**src/rtl/pitch_gesture_pkg.sv**
```systemverilog
// Shared types for the pitch gesture filter.
//   gesture_state_t : FSM state encoding, also shown on the debug display
//   gesture_dir_t   : gesture direction held by the FSM
//   cycle_param_ok  : elaboration helper, true when a cycle count is >= 1
//                     and (count - 1) fits in a counter of the given width
package pitch_gesture_pkg;

   typedef enum logic [2:0] {
      IDLE    = 3'd0,
      QUALIFY = 3'd1,
      FIRE    = 3'd2,
      HOLD    = 3'd3,
      RELEASE = 3'd4
   } gesture_state_t;

   typedef enum logic {
      HI = 1'b0,
      LO = 1'b1
   } gesture_dir_t;

   function automatic bit cycle_param_ok(input longint p, input int w);
      return (p >= 1) && (((p - 1) >> w) == 0);
   endfunction

endpackage

```
**src/rtl/synchronize.sv**
```systemverilog
// Single-bit level synchronizer: NSYNC flops in series, cleared by reset.
// Ports:
//   clk_100mhz  in  destination clock
//   reset       in  synchronous active-high clear of every stage
//   async_level in  asynchronous input level
//   sync_level  out level after NSYNC stages on clk_100mhz
module synchronize #(
   parameter int NSYNC = 3
) (
   input  logic clk_100mhz,
   input  logic reset,
   input  logic async_level,
   output logic sync_level
);

   logic [NSYNC-1:0] stages;

   always_ff @(posedge clk_100mhz) begin
      if (reset) begin
         stages <= '0;
      end else begin
         stages <= {stages[NSYNC-2:0], async_level};
      end
   end

   assign sync_level = stages[NSYNC-1];

endmodule

```
**src/rtl/pitch_gesture_filter.sv**
```systemverilog
// Turns the asynchronous hi/lo pitch flags from the FFT analyzer into clean
// single-cycle up/down navigation pulses: each direction must be stable for
// STABLE_CYCLES before it fires, a release is followed by a LOCKOUT_CYCLES
// dead time, and a held pitch can auto-repeat when repeat_en is set.
// Ports:
//   clk_100mhz  in  system clock
//   reset       in  synchronous active-high reset
//   hi_async    in  "high pitch" flag, asynchronous
//   lo_async    in  "low pitch" flag, asynchronous
//   enable      in  0 forces IDLE and silences every output
//   repeat_en   in  1 allows auto-repeat while a gesture is held
//   up_pulse    out one-cycle pulse for a hi gesture
//   down_pulse  out one-cycle pulse for a lo gesture
//   hi_held     out hi gesture accepted and still present
//   lo_held     out lo gesture accepted and still present
//   state_out   out FSM state for the debug display
module pitch_gesture_filter
   import pitch_gesture_pkg::*;
#(
   parameter int NSYNC          = 3,
   parameter int STABLE_CYCLES  = 2_000_000,
   parameter int LOCKOUT_CYCLES = 25_000_000,
   parameter int REPEAT_DELAY   = 50_000_000,
   parameter int REPEAT_PERIOD  = 20_000_000,
   parameter int CNT_W          = 26
) (
   input  logic       clk_100mhz,
   input  logic       reset,
   input  logic       hi_async,
   input  logic       lo_async,
   input  logic       enable,
   input  logic       repeat_en,
   output logic       up_pulse,
   output logic       down_pulse,
   output logic       hi_held,
   output logic       lo_held,
   output logic [2:0] state_out
);

   if (NSYNC < 2 ||
       !cycle_param_ok(longint'(STABLE_CYCLES), CNT_W) ||
       !cycle_param_ok(longint'(LOCKOUT_CYCLES), CNT_W) ||
       !cycle_param_ok(longint'(REPEAT_DELAY), CNT_W) ||
       !cycle_param_ok(longint'(REPEAT_PERIOD), CNT_W)) begin : g_bad_params
      $error("pitch_gesture_filter: NSYNC must be >= 2 and every cycle parameter >= 1 with (value-1) fitting in CNT_W bits");
   end

   // Terminal counts are stored as (cycles - 1) so they fit in CNT_W bits.
   localparam logic [CNT_W-1:0] STABLE_LAST  = CNT_W'(STABLE_CYCLES - 1);
   localparam logic [CNT_W-1:0] LOCKOUT_LAST = CNT_W'(LOCKOUT_CYCLES - 1);
   localparam logic [CNT_W-1:0] DELAY_LAST   = CNT_W'(REPEAT_DELAY - 1);
   localparam logic [CNT_W-1:0] PERIOD_LAST  = CNT_W'(REPEAT_PERIOD - 1);
   localparam logic [CNT_W-1:0] CNT_ONE      = CNT_W'(1);

   logic hi_s;
   logic lo_s;

   synchronize #(.NSYNC(NSYNC)) u_sync_hi (
      .clk_100mhz  (clk_100mhz),
      .reset       (reset),
      .async_level (hi_async),
      .sync_level  (hi_s)
   );

   synchronize #(.NSYNC(NSYNC)) u_sync_lo (
      .clk_100mhz  (clk_100mhz),
      .reset       (reset),
      .async_level (lo_async),
      .sync_level  (lo_s)
   );

   // Exactly one flag high is a valid direction; none or both is NONE.
   logic         code_valid;
   gesture_dir_t code_dir;
   logic         code_match;

   gesture_state_t   state;
   gesture_dir_t     dir;
   logic [CNT_W-1:0] cnt;
   logic [CNT_W-1:0] thr;   // current repeat threshold, minus one

   assign code_valid = hi_s ^ lo_s;
   assign code_dir   = lo_s ? LO : HI;
   assign code_match = code_valid && (code_dir == dir);

   always_ff @(posedge clk_100mhz) begin
      if (reset) begin
         state <= IDLE;
         dir   <= HI;
         cnt   <= '0;
         thr   <= '0;
      end else if (!enable) begin
         state <= IDLE;
         cnt   <= '0;
      end else begin
         case (state)
            IDLE: begin
               cnt <= '0;
               if (code_valid) begin
                  dir   <= code_dir;
                  state <= QUALIFY;
               end
            end
            QUALIFY: begin
               if (!code_match) begin
                  cnt   <= '0;
                  state <= IDLE;
               end else if (cnt == STABLE_LAST) begin
                  thr   <= DELAY_LAST;
                  state <= FIRE;
               end else begin
                  cnt <= cnt + CNT_ONE;
               end
            end
            FIRE: begin
               cnt   <= '0;
               state <= HOLD;
            end
            HOLD: begin
               if (!code_match) begin
                  cnt   <= '0;
                  state <= RELEASE;
               end else if (repeat_en && cnt == thr) begin
                  thr   <= PERIOD_LAST;
                  state <= FIRE;
               end else if (cnt != '1) begin
                  cnt <= cnt + CNT_ONE;
               end
            end
            RELEASE: begin
               // Input is ignored here; whatever is present at exit
               // must qualify again from IDLE.
               if (cnt == LOCKOUT_LAST) begin
                  cnt   <= '0;
                  state <= IDLE;
               end else begin
                  cnt <= cnt + CNT_ONE;
               end
            end
            default: begin
               cnt   <= '0;
               state <= IDLE;
            end
         endcase
      end
   end

   // Decoded from registered state/dir; enable gates them so a disable
   // silences the outputs in the same cycle it is applied.
   logic holding;
   assign holding    = (state == FIRE) || (state == HOLD);
   assign up_pulse   = enable && (state == FIRE) && (dir == HI);
   assign down_pulse = enable && (state == FIRE) && (dir == LO);
   assign hi_held    = enable && holding && (dir == HI);
   assign lo_held    = enable && holding && (dir == LO);
   assign state_out  = enable ? state : IDLE;

endmodule

```
**config.mk**
```make
export PLATFORM = asap7
export DESIGN_NAME = pitch_gesture_filter
export DESIGN_NICKNAME = d
export VERILOG_FILES = /design/src/rtl/pitch_gesture_pkg.sv /design/src/rtl/synchronize.sv /design/src/rtl/pitch_gesture_filter.sv
export SDC_FILE = /design/constraint.sdc
export NUM_CORES = 1
export LEC_CHECK = 0
export BUFFER_PORTS_ARGS = -buffer_cell BUFx2_ASAP7_75t_R
export CORE_UTILIZATION = 57
export CORNER = BC
export DETAILED_ROUTE_END_ITERATION = 10
export PLACE_DENSITY_LB_ADDON = 0.05
export SYNTH_ARGS = -nofsm -noshare
export SYNTH_HDL_FRONTEND = slang
export SYNTH_SLANG_ARGS = --single-unit
```
**constraint.sdc**
```tcl
# times in ps, capacitances in fF
create_clock -name clk_100mhz -period 640 [get_ports clk_100mhz]
set_input_delay 128 -clock clk_100mhz [delete_from_list [all_inputs] [get_ports clk_100mhz]]
set_output_delay 128 -clock clk_100mhz [all_outputs]
set_load 0.5 [all_outputs]
```
# ---- Word level (Yosys, flattened, before mapping)
# Index checks and enable logic that the tools add are counted.
dict set report word_totals {
  ff_bits 62
  in_bits 6
  wordCells 67
}
dict set report classes {
  add_sub_neg 1
  eq_ne 20
  n_mux 21
  n_bitwise 3
  reduce_logical 16
}
# operator count
set op_table {}
lappend op_table {{26-bit 2-to-1 mux} 10}
lappend op_table {{26-bit one-hot mux with 3 select lines} 1}
lappend op_table {{26-bit one-hot mux with 2 select lines} 1}
lappend op_table {{26-bit by 1-bit adder with 26-bit output (second input constant)} 1}
lappend op_table {{26-bit by 21-bit equality test with 1-bit output (second input constant)} 1}
lappend op_table {{26-bit by 25-bit equality test with 1-bit output (second input constant)} 1}
lappend op_table {{26-bit equality test} 1}
lappend op_table {{26-bit != test (second input constant)} 1}
lappend op_table {{3-bit 2-to-1 mux} 7}
lappend op_table {{3-bit != test (second input constant)} 5}
lappend op_table {{3-bit one-hot mux with 5 select lines} 1}
lappend op_table {{2-bit != test (second input constant)} 6}
lappend op_table {{1-bit logical AND} 8}
lappend op_table {{3-bit by 2-bit equality test with 1-bit output (second input constant)} 2}
lappend op_table {{3-bit AND reduction} 2}
lappend op_table {{6-bit AND reduction} 1}
lappend op_table {{4-bit AND reduction} 1}
lappend op_table {{3-bit by 1-bit equality test with 1-bit output (second input constant)} 1}
lappend op_table {{3-bit equality test (second input constant)} 1}
lappend op_table {{3-bit zero test} 1}
lappend op_table {{1-bit inverter} 2}
lappend op_table {{2-bit nonzero test} 1}
lappend op_table {{2-bit OR reduction} 1}
lappend op_table {{1-bit equality test} 1}
lappend op_table {{3 further kinds} 3}

# ---- Depth between registers and ports, before layout
# Gate-level depths: netlist of the first run.
dict set report logic_depth {
  depth_word 5
  ltp_mapped 10
  depth_no_buf 7
}

# ---- Modules after synthesis
# A second synthesis of the first run with hierarchy kept.
dict set report hier_totals {
  cells_unflattened 312
  hier_area_um2 37.237
}
# mod instances cells_per_inst area_each_um2
set modules_own_cells {}
lappend modules_own_cells {pitch_gesture_filter 1 296 34.642}
lappend modules_own_cells {synchronize 2 8 1.298}

# ---- Worst setup path before layout of the first run
# OpenSTA, ideal clock, no wires.
dict set report synth_timing {
  path_kind {in2reg}
  startpoint {input repeat_en}
  endpoint {register cnt[0]}
  setup_ps 15.1
  t_arrival_ps 298.0
  required_time_ps 624.9
  path_slack_ps 326.9
  stages 8
  n_path_buf 1
  path_cell_list {AND4x1 OA21x2 AND5x1 AO211x2 AND3x4 BUFx6f AND3x4 AO21x2}
}
dict set report synth_between {
  elab_chain_cells 3
}
# element line
set synth_lines {}
lappend synth_lines {{start: declaration} pitch_gesture_filter.sv:32} ;# input logic repeat_en,
lappend synth_lines {{1-bit logical AND} pitch_gesture_filter.sv:123} ;# end else if (repeat_en && cnt == thr) begin
lappend synth_lines {{3-bit != test (no line)} --}
lappend synth_lines {{3-bit AND reduction (no line)} --}
lappend synth_lines {{end signal: assignment} pitch_gesture_filter.sv:112} ;# cnt <= cnt + CNT_ONE;
lappend synth_lines {{end signal: assignment} pitch_gesture_filter.sv:127} ;# cnt <= cnt + CNT_ONE;
lappend synth_lines {{end signal: assignment} pitch_gesture_filter.sv:137} ;# cnt <= cnt + CNT_ONE;
lappend synth_lines {{end: declaration} pitch_gesture_filter.sv:79} ;# logic [CNT_W-1:0] cnt;
# No other way between the ends.
# A chain may end at the register's enable or synchronous reset.

# ---- Worst setup path in the final report of the first run
dict set report layout_timing {
  startpoint {input enable}
  endpoint {output down_pulse}
}
dict set report layout_between {
  elab_chain_cells 2
}
# element line
set layout_lines {}
lappend layout_lines {{start: declaration} pitch_gesture_filter.sv:31} ;# input logic enable,
lappend layout_lines {{1-bit logical AND (2 in a row)} pitch_gesture_filter.sv:153} ;# assign down_pulse = enable && (state == FIRE) && (dir == LO);
lappend layout_lines {{end: declaration} pitch_gesture_filter.sv:34} ;# output logic down_pulse,
# No other way between the ends.

==> parameters.txt, run 1 <==
Parameter                              Value

Status
  Status    complete, no violations

Drt
  Vias per std cell    7.825
  Average detailed-routed wire length per instance    1.975 um
  Post-detailed-route DRC marker count    0
  Final antenna-violating net count    0
  Total via count after detailed routing    2864
  DR pass1 iterations    4
  Routed WL    723 um
  DRT iter0 DRCs    61

Clocking
  Clock-pin slew on the worst setup and hold paths    28 ps
  Clk sink count    39
  Maximum buffer depth of the clock tree    2
  Total of cells resized after clock tree synthesis    0
  Post-CTS setup buffers    0
  Count of hold-fix buffers inserted at cts    0
  CTS tree    done
  Worst skew pair latency    40 ps
  Deepest level of the CTS H-tree    2
  Num CTS Buffers    5
  Root buffer cell    BUFx2

Layout
  Fill count    348
  Sequential cell area    11.37 sq um
  Final design instance area without fill    39.47 sq um
  Share of layout cells above drive strength 1    34.31%
  Final #Nets    312
  Area of the multi-input gates    23.07 sq um
  Final antenna diode count    0
  Layout area overhead    2.771%

Place
  Placed inst area    38.59 sq um
  Placer's final routability congestion estimate    0.5997
  Port Buffer Count    12
  HPWL reported at the end of detailed placement    523.7 um

STA
  Transition time at the pin with the least slew margin    105.1 ps
  Final Critical Period    332.8 ps
  Relative slew slack    67.17%
  Final critical-path share of the clock period    52.00%
  Peak Freq    3.005 GHz
  Setup repair after global routing missed its margin    false
  Final sum of negative setup slack    0 ps
  Final number of max-transition violations    0
  Largest clock skew in the final design    4.179 ps
  Setup-violating endpoint count in the final report    0
  Number of hold violations in the final report    0

Global route
  Maximum number of pins on one net before global-route repair    39
  First-pass GRT wire length    1156 um
  GRT Resource Usage Total    8.806%
  Fraction of M2 tracks used by global routing    21.42%
  M4 track demand over resource    1.923%
  Layer with the highest usage after global routing    M2
  Via count of the first global-routing pass    2520
  Congestion Overflow GR    0
  M3 routing resource usage after global routing    17.01%

Floorplan
  Floorplan core area    66.05 sq um
  I/O Pins    13
  Horizontal die dimension    10.21 um
  Vert. Die Dim    10.21 um
  Area of the die    104.2 sq um
  Row count    30
  Starting density of the core    58.15%

Setup path
  Crit Reg-Reg Startpoint    cnt[0]
  Minimum setup slack among reg-to-reg paths    339 ps
  Critical path peak fanout    8
  Required time reported for the critical path endpoint    512 ps
  Data arrival at the endpoint of the critical path    205 ps
  Endpoint of the worst-slack reg-to-reg timing path    cnt[17]
  Crit end category    output port
  Launching instance or port of the critical path    enable
  Startpoint-to-endpoint class of the critical path    in2out
  Number of cells on the worst reg-to-reg path    7
  Critical Path Source Type    input pin

Synth
  Register area share after synthesis    29.61%
  Synthesized net count    323
  Syn_area_per_cell    0.1211 sq um
  Ys Warns    1
  Async set or reset register ratio after synthesis    0%
  Most common flop cell mapped by yosys    DFFHQNx1
  Post-Syn Instances    317
  Flops & latches, synth    39
  Post-synth design cell area    38.40 sq um
  Number of unique standard cell types used by synthesis    40

Power and ir drop
  PnR Total Power    163.2 uW
  Gate power share    4.2%
  Worst vdd rail ir drop    1.331 mV
  Leakage    0.02545 uW
  P per Cell Area    4135 mW/mm^2
  Part of the power in registers    56.6%
  Share of total power in the clock network    39.2%
  Net load switching power    36.34 uW
  Pint    126.9 uW
  Switching portion of total power    22.26%

Worst hold path
  Min-Delay Startpoint    u_sync_hi.stages[1]
  Path category of the worst min-delay check    reg2reg
  Number of instances on the worst hold path    1
  Hold worst-path end    u_sync_hi.stages[2]

Job
  Number of max-capacitance violations reported    0
-- placed cells by master (no fill, tap or decap), types with 4 or more instances in the layout --
cell type	synthesis	final
AND2x2	18	18
AND3x1	22	22
AND3x2	4	4
AND4x1	14	14
AND5x1	11	11
AO21x1	17	17
AO21x2	8	8
AO32x2	10	10
AOI21x1	4	4
BUFx2	25	17
DFFHQNx1	39	39
INVx1	35	35
NAND2x1	5	5
NOR2x1	16	16
NOR3x1	7	7
OA211x2	7	7
OA21x2	14	14
OAI21x1	6	6
OR2x2	7	7
OR3x1	12	12
OR4x1	4	4
XNOR2x2	4	4
-- synth_stat cells, types with 3 or more instances --
cell / n / share of area (%)
OA211x2: 7 / 2.1
DFFHQNx1: 39 / 30
OR5x1: 3 / 0.91
NAND2x1: 5 / 1.1
AOI21x1: 4 / 1.2
NOR2x1: 16 / 3.6
BUFx2: 25 / 4.7
OR4x1: 4 / 1.1
NOR3x1: 7 / 2.9
OR2x2: 7 / 1.6
AND4x1: 14 / 3.7
AND2x2: 18 / 4.1
OA21x2: 14 / 3.7
AND5x1: 11 / 3.3
AND3x2: 4 / 1.1
OR3x1: 12 / 2.7
XNOR2x2: 4 / 1.7
AND3x1: 22 / 5.0
AO32x2: 10 / 3.4
AO21x2: 8 / 2.1
INVx1: 35 / 4.0
AO21x1: 17 / 3.9
BUFx6f: 3 / 1.1
OAI21x1: 6 / 1.8
-- worst max-delay path, cell delays in order --
cell,delay (ps)
BUFx2,18
AND3x1,26
AND3x1,19
BUFx2,13
-- logic make-up (layout without fill, tap and decap cells) --
group	Yosys count	in the layout	share of synthesized area, %
xor+xnor	6	6	2.506
compound gates	78	78	23.50
flops	39	39	29.61
simple gates	129	129	34.05
buf+inv	65	54	10.33
-- final cells by class --
class,count,share of cell area (%)
Timing Repair Buffer,12,2.216
Inverter,35,3.879
Multi-Input combinational cell,213,58.44
Clock buffer,6,2.032
Tap cell,60,4.433
Sequential cell,39,28.81
Clock inverter,1,0.1847
-- flip-flops by register name (all words and copies together), names as in the netlist --
name and count:
u_sync_lo.stages 3, cnt 26, u_sync_hi.stages 3, thr 3, state 3, dir 1
-- power groups by stage --
stage                     Clock (uW)  Combinational (uW)  Sequential, uW
after floorplan                    0                5.84            96.0
after global placement             0                6.76            96.0
after detailed placement           0                6.79            96.1
after CTS                       64.8                6.80            92.4
after global routing            66.9                7.13            92.4
final                           64.0                6.83            92.4
-- how the worst max path moves through the flow --
stage	endpoint	slack (ps)	cells after the start
after global routing	down_pulse	305	4
after CTS	down_pulse	307	4
final	down_pulse	307	4
after detailed placement	cnt[8]	305	8
after global placement	cnt[8]	307	8
after floorplan	cnt[0]	327	8
-- per-layer routing --
metal  vias up  routed length, um
M1        1116                  -
M2        1550                304
M3         174                342
M4          24                 57
M5           0                 20
M6           0                  0
M7           -                  0
-- through the flow --
step	setup WS (ps)	util [%]	hold slack (ps)	cells
floorplan	326.9	-	32.74	317
global placement	307.3	58.43	32.89	359
detailed placement	305.2	58.43	33.20	359
CTS	307.3	59.76	34.37	366
global route	304.9	59.76	35.60	366
finish	307.2	59.76	34.23	366
(Power assumes the default switching activity.)
==> run 2: changes to the inputs <==
==> constraint.sdc (replaced) <==
# times in ps, capacitances in fF
create_clock -name clk_100mhz -period 309 [get_ports clk_100mhz]
set_input_delay 61.8 -clock clk_100mhz [delete_from_list [all_inputs] [get_ports clk_100mhz]]
set_output_delay 61.8 -clock clk_100mhz [all_outputs]
set_load 0.5 [all_outputs]
==> parameters.txt, run 2 (synthesis gave the netlist of run 1 again) <==
Parameter                              Value

STA
  Final critical-path share of the clock period    89.83%
  Final sum of negative setup slack    0 ps
  Transition time at the pin with the least slew margin    101.7 ps
  Peak Freq    3.603 GHz
  Setup repair after global routing missed its margin    false
  Setup-violating endpoint count in the final report    0
  Relative slew slack    68.23%
  Largest clock skew in the final design    4.517 ps
  Number of hold violations in the final report    0
  Final Critical Period    277.6 ps
  Final number of max-transition violations    0

Drt
  Vias per std cell    7.781
  Routed WL    762 um
  Average detailed-routed wire length per instance    2.032 um
  DRT iter0 DRCs    96
  Total via count after detailed routing    2918
  Final antenna-violating net count    0
  Post-detailed-route DRC marker count    0
  DR pass1 iterations    4

Layout
  Most frequent standard cell in the layout excluding fill and tap cells    DFFHQNx1
  Final core area utilization    60.51%
  Final #Nets    320
  Fill count    377
  Final antenna diode count    0
  Flip-flop count of the largest register, all copies and words added    26
  Sequential cell area    11.37 sq um
  Top register by number of flip-flops    cnt
  Share of layout cells above drive strength 1    36.19%
  Top library cells by usage in the layout, fill and taps aside    39 x DFFHQNx1, 35 x INVx1, 22 x AND3x1
  Area of the multi-input gates    23.07 sq um
  Layout area overhead    4.062%

Global route
  Congestion Overflow GR    0
  Maximum number of pins on one net before global-route repair    39
  Via count of the first global-routing pass    2549
  First-pass GRT wire length    1218 um
  GRT Resource Usage Total    9.368%

Setup path
  Delay of the slowest critical-path stage    53 ps
  Crit path max-delay cell type    DFFHQNx1
  Worst path most repeated cell    OR5x1
  Data arrival at the endpoint of the critical path    309 ps
  Worst path cell trace    OR5x1, OR5x1, NOR3x2, AO211x2, AND3x4, AO21x2, AO32x2
  Required time reported for the critical path endpoint    341 ps
  Critical Path Source Type    flop
  Startpoint-to-endpoint class of the critical path    reg2reg
  Crit end category    flop
  Critical path peak fanout    20

Floorplan
  Horizontal die dimension    10.21 um
  Starting density of the core    58.15%
  Row count    30
  Floorplan core area    66.05 sq um
  Area of the die    104.2 sq um
  I/O Pins    13
  Vert. Die Dim    10.21 um

Clocking
  Clock-pin slew on the worst setup and hold paths    31 ps
  Num CTS Buffers    5
  Clk sink count    39
  Count of hold-fix buffers inserted at cts    0
  Post-CTS setup buffers    0
  Total of cells resized after clock tree synthesis    0
  Root buffer cell    BUFx2
  CTS tree    done
  Maximum buffer depth of the clock tree    2
  Worst skew pair latency    41 ps
  Deepest level of the CTS H-tree    2

Place
  Port Buffer Count    12
  Placer's final routability congestion estimate    0.6205
  HPWL reported at the end of detailed placement    561.2 um

Worst hold path
  Path category of the worst min-delay check    in2reg

Power and ir drop
  Leakage    0.02638 uW
  P per Cell Area    7828 mW/mm^2
  Worst vdd rail ir drop    2.023 mV

Job
  Number of max-capacitance violations reported    0

Status
  Status    complete, no violations
## run 2: cell types whose count changed in the layout (fill, tap and decap cells not counted), sizes merged
cell	change
INV	+1
BUF	+8
## run 2: through the flow
stage | power (uW) | cell area [sq um] | hold slack (ps) | setup WS, ps | std cells
after CTS | 313.4 | 39.96 | 28.48 | 39.12 | 375
final | 312.8 | 39.96 | 29.82 | 31.43 | 375
after floorplan | 210.9 | 38.40 | 32.74 | 42.27 | 317
after global placement | 212.9 | 39.29 | 32.90 | 41.94 | 367
after detailed placement | 212.9 | 39.29 | 33.05 | 39.75 | 367
after global routing | 319.0 | 39.96 | 26.63 | 30.95 | 375
## run 2: final timing paths
path / slack (ps) / start / endpoint / cells after the start
setup / recovery: 31 / cnt[1] / cnt[17] / 7
hold / removal: 30 / hi_async / u_sync_hi.stages[0] / 2
setup reg to reg: 31 / cnt[1] / cnt[17] / 7
hold reg to reg: 34 / u_sync_lo.stages[0] / u_sync_lo.stages[1] / 1
## run 2: layer usage
metal / GRT usage [%] / wire (um) / up-vias
M6: 0 / 0 / 0
M7: 0 / 0 / -
M3: 18.39 / 370 / 168
M1: - / - / 1133
M5: 1.918 / 15 / 0
M2: 22.90 / 307 / 1599
M4: 2.244 / 68 / 18
## run 2: area by class of cell
type,instances,area share (%)
clock inverter,2,0.4743
multi-input combinational,213,57.72
inverter,35,3.831
tap,60,4.378
timing repair buffer,20,3.940
sequential,39,28.46
clock buffer,6,1.204
## run 2: worst max-delay path, delay by kind of cell (launching register included)
kind	cells	cell delay [ps]
compound gates	3	65
flops	1	53
simple gates	4	140
## run 2: where the power goes
part	total (uW)	internal (uW)	switching (uW)
registers	191	190	1.08
clock network	107	35.0	72.4
logic	14.1	5.75	8.31
==> run 3: changes to the inputs <==
--- a/config.mk
+++ b/config.mk
@@ -5,6 +5,7 @@
 export SDC_FILE = /design/constraint.sdc
 export NUM_CORES = 1
 export LEC_CHECK = 0
+export ABC_AREA = 1
 export BUFFER_PORTS_ARGS = -buffer_cell BUFx2_ASAP7_75t_R
 export CORE_UTILIZATION = 57
 export CORNER = BC
==> parameters.txt, run 3 <==
Parameter                              Value

Setup path
  Critical Path Source Type    flop
  Worst path cell trace    NOR2x1, NAND3x1, INVx1, AND3x1, AND3x1, AOI21x1, BUFx3, NAND2x1, AOI21x1
  Delay of the slowest critical-path stage    53 ps
  Data arrival at the endpoint of the critical path    295 ps
  CP delay by family, top    simple AND/OR/NAND/NOR gates
  Number of buffer and inverter instances along the worst setup path    2
  Number of cells on the worst reg-to-reg path    9
  Minimum setup slack among reg-to-reg paths    42 ps
  Required time reported for the critical path endpoint    337 ps
  Crit path max-delay cell type    DFFHQNx1
  Startpoint-to-endpoint class of the critical path    reg2reg
  Critical path peak fanout    12
  Crit end category    flop
  Endpoint of the worst-slack reg-to-reg timing path    cnt[18]
  Crit Reg-Reg Startpoint    cnt[4]

Floorplan
  Vert. Die Dim    10.91 um
  I/O Pins    13
  Row count    32
  Floorplan core area    76.52 sq um
  Area of the die    119.1 sq um
  Starting density of the core    59.20%
  Horizontal die dimension    10.91 um

Drt
  Vias per std cell    6.646
  Total via count after detailed routing    3044
  Detail Route M4 WL    57 um
  Routed WL    804 um
  Final antenna-violating net count    0
  DRT iter0 DRCs    55
  Post-detailed-route DRC marker count    0
  DR pass1 iterations    4
  M3 wire length    394 um
  M2 wire length    341 um
  Average detailed-routed wire length per instance    1.755 um

Layout
  Top library cells by usage in the layout, fill and taps aside    68 x NAND2x1, 53 x NOR2x1, 45 x AOI21x1
  Share of layout cells above drive strength 1    19.54%
  Top register by number of flip-flops    cnt
  Fill count    441
  Final #Nets    399
  Final antenna diode count    0
  Flip-flop count of the largest register, all copies and words added    26
  Area of the multi-input gates    30.31 sq um
  Most frequent standard cell in the layout excluding fill and tap cells    NAND2x1
  Layout area overhead    5.118%
  Sequential cell area    11.37 sq um

Place
  Placer's final routability congestion estimate    0.6118
  Port Buffer Count    12
  HPWL reported at the end of detailed placement    614.6 um

Synth
  Yosys top cell area share    25.10%
  Synthesized net count    395
  Syn_area_per_cell    0.1165 sq um
  Post-Syn Instances    389
  Flops & latches, synth    39
  Register area share after synthesis    25.10%
  Cell type contributing the most total cell area after synthesis    DFFHQNx1
  Most common flop cell mapped by yosys    DFFHQNx1
  Number of unique standard cell types used by synthesis    29
  Post-synth design cell area    45.30 sq um
  Most frequent cells after synthesis    68 x NAND2x1, 53 x NOR2x1, 45 x AOI21x1
  Async set or reset register ratio after synthesis    0%
  Top-count cell post-synth    NAND2x1
  Ys Warns    1
  Leading post-synthesis cells by cell area    DFFHQNx1 25%, NAND2x1 13%, AOI21x1 12%

Clocking
  Total of cells resized after clock tree synthesis    0
  Worst skew pair latency    42 ps
  Clk sink count    39
  CTS tree    done
  Maximum buffer depth of the clock tree    2
  Post-CTS setup buffers    0
  Count of hold-fix buffers inserted at cts    0
  Num CTS Buffers    5
  Deepest level of the CTS H-tree    2
  Root buffer cell    BUFx2
  Clock-pin slew on the worst setup and hold paths    31 ps

STA
  Final sum of negative setup slack    0 ps
  Number of hold violations in the final report    0
  Final number of max-transition violations    0
  Peak Freq    3.745 GHz
  Final critical-path share of the clock period    86.40%
  Setup-violating endpoint count in the final report    0
  Largest clock skew in the final design    4.179 ps
  Relative slew slack    71.35%
  Setup repair after global routing missed its margin    false
  Transition time at the pin with the least slew margin    91.67 ps
  Final Critical Period    267.0 ps

Global route
  Congestion Overflow GR    0
  Via count of the first global-routing pass    2777
  Maximum number of pins on one net before global-route repair    28
  GRT Resource Usage Total    8.493%
  First-pass GRT wire length    1328 um

Power and ir drop
  Net load switching power    92.02 uW
  Leakage    0.02927 uW
  Share of total power in the clock network    35.5%
  Pint    249.8 uW
  Worst vdd rail ir drop    2.678 mV
  Part of the power in registers    56.7%
  PnR Total Power    341.8 uW
  Gate power share    7.8%
  P per Cell Area    7178 mW/mm^2
  Switching portion of total power    26.92%

Worst hold path
  Min-Delay Startpoint    lo_async
  Number of instances on the worst hold path    2
  Path category of the worst min-delay check    in2reg
  Hold worst-path end    u_sync_lo.stages[0]

Job
  Number of max-capacitance violations reported    0

Status
  Status    complete, no violations
run 3: per-stage QoR:
stage / std cells / setup slack [ps] / util [%] / hold slack (ps) / area, sq um
global placement: 450 / 57.08 / 61.22 / 32.82 / 46.85
global route: 458 / 32.52 / 62.23 / 27.95 / 47.62
floorplan: 389 / 71.60 / - / 32.83 / 45.30
detailed placement: 450 / 51.33 / 61.22 / 33.20 / 46.85
finish: 458 / 42.01 / 62.23 / 30.52 / 47.62
CTS: 458 / 45.39 / 62.23 / 29.02 / 47.62
run 3: final cells by class:
class | instances | share of cell area (%)
sequential | 39 | 23.88
clock inverter | 2 | 0.3674
tap | 64 | 3.919
clock buffer | 6 | 1.255
timing repair buffer | 16 | 2.694
multi-input combinational | 286 | 63.66
inverter | 45 | 4.225
run 3: power groups by stage:
stage	registers, uW	logic (uW)	clock network [uW]
5_1_grt	194	28.1	128
2_1_floorplan	200	24.5	0
3_5_place_dp	201	26.8	0
3_3_place_gp	201	26.6	0
4_1_cts	194	26.9	123
6_report	194	26.6	121
run 3: cell families (layout without fill, tap and decap cells):
| kind of cell | Yosys count | count (layout) | share of synthesized area (%) |
|---|---|---|---|
| XOR/XNOR | 17 | 17 | 6.019 |
| AO/OA/AOI/OAI | 72 | 72 | 18.18 |
| AND/OR/NAND/NOR | 197 | 197 | 42.71 |
| buffers and inverters | 64 | 69 | 7.982 |
| flip-flops | 39 | 39 | 25.10 |
run 3: worst max-delay path by stage:
stage,startpoint,endpoint,cells past startpoint
2_1_floorplan,cnt[4],cnt[0],12
3_3_place_gp,cnt[4],cnt[0],9
3_5_place_dp,cnt[4],cnt[0],9
4_1_cts,cnt[4],cnt[17],9
5_1_grt,cnt[4],cnt[17],9
6_report,cnt[4],cnt[18],9
run 3: metal layers:
metal | up-vias | share of wire, % | track usage, %
M7 | - | 0 | 0
M6 | 0 | 0 | 0
M5 | 0 | 1.2 | 1.563
M4 | 10 | 7.1 | 1.772
M3 | 135 | 49 | 17.08
M2 | 1656 | 42 | 20.63
M1 | 1243 | - | -
run 3: worst reg2reg max path: stages, from the launching register on:
cell,delay (ps)
DFFHQNx1,53
NOR2x1,20
NAND3x1,30
INVx1,18
AND3x1,16
AND3x1,39
AOI21x1,25
BUFx3,28
NAND2x1,15
AOI21x1,10
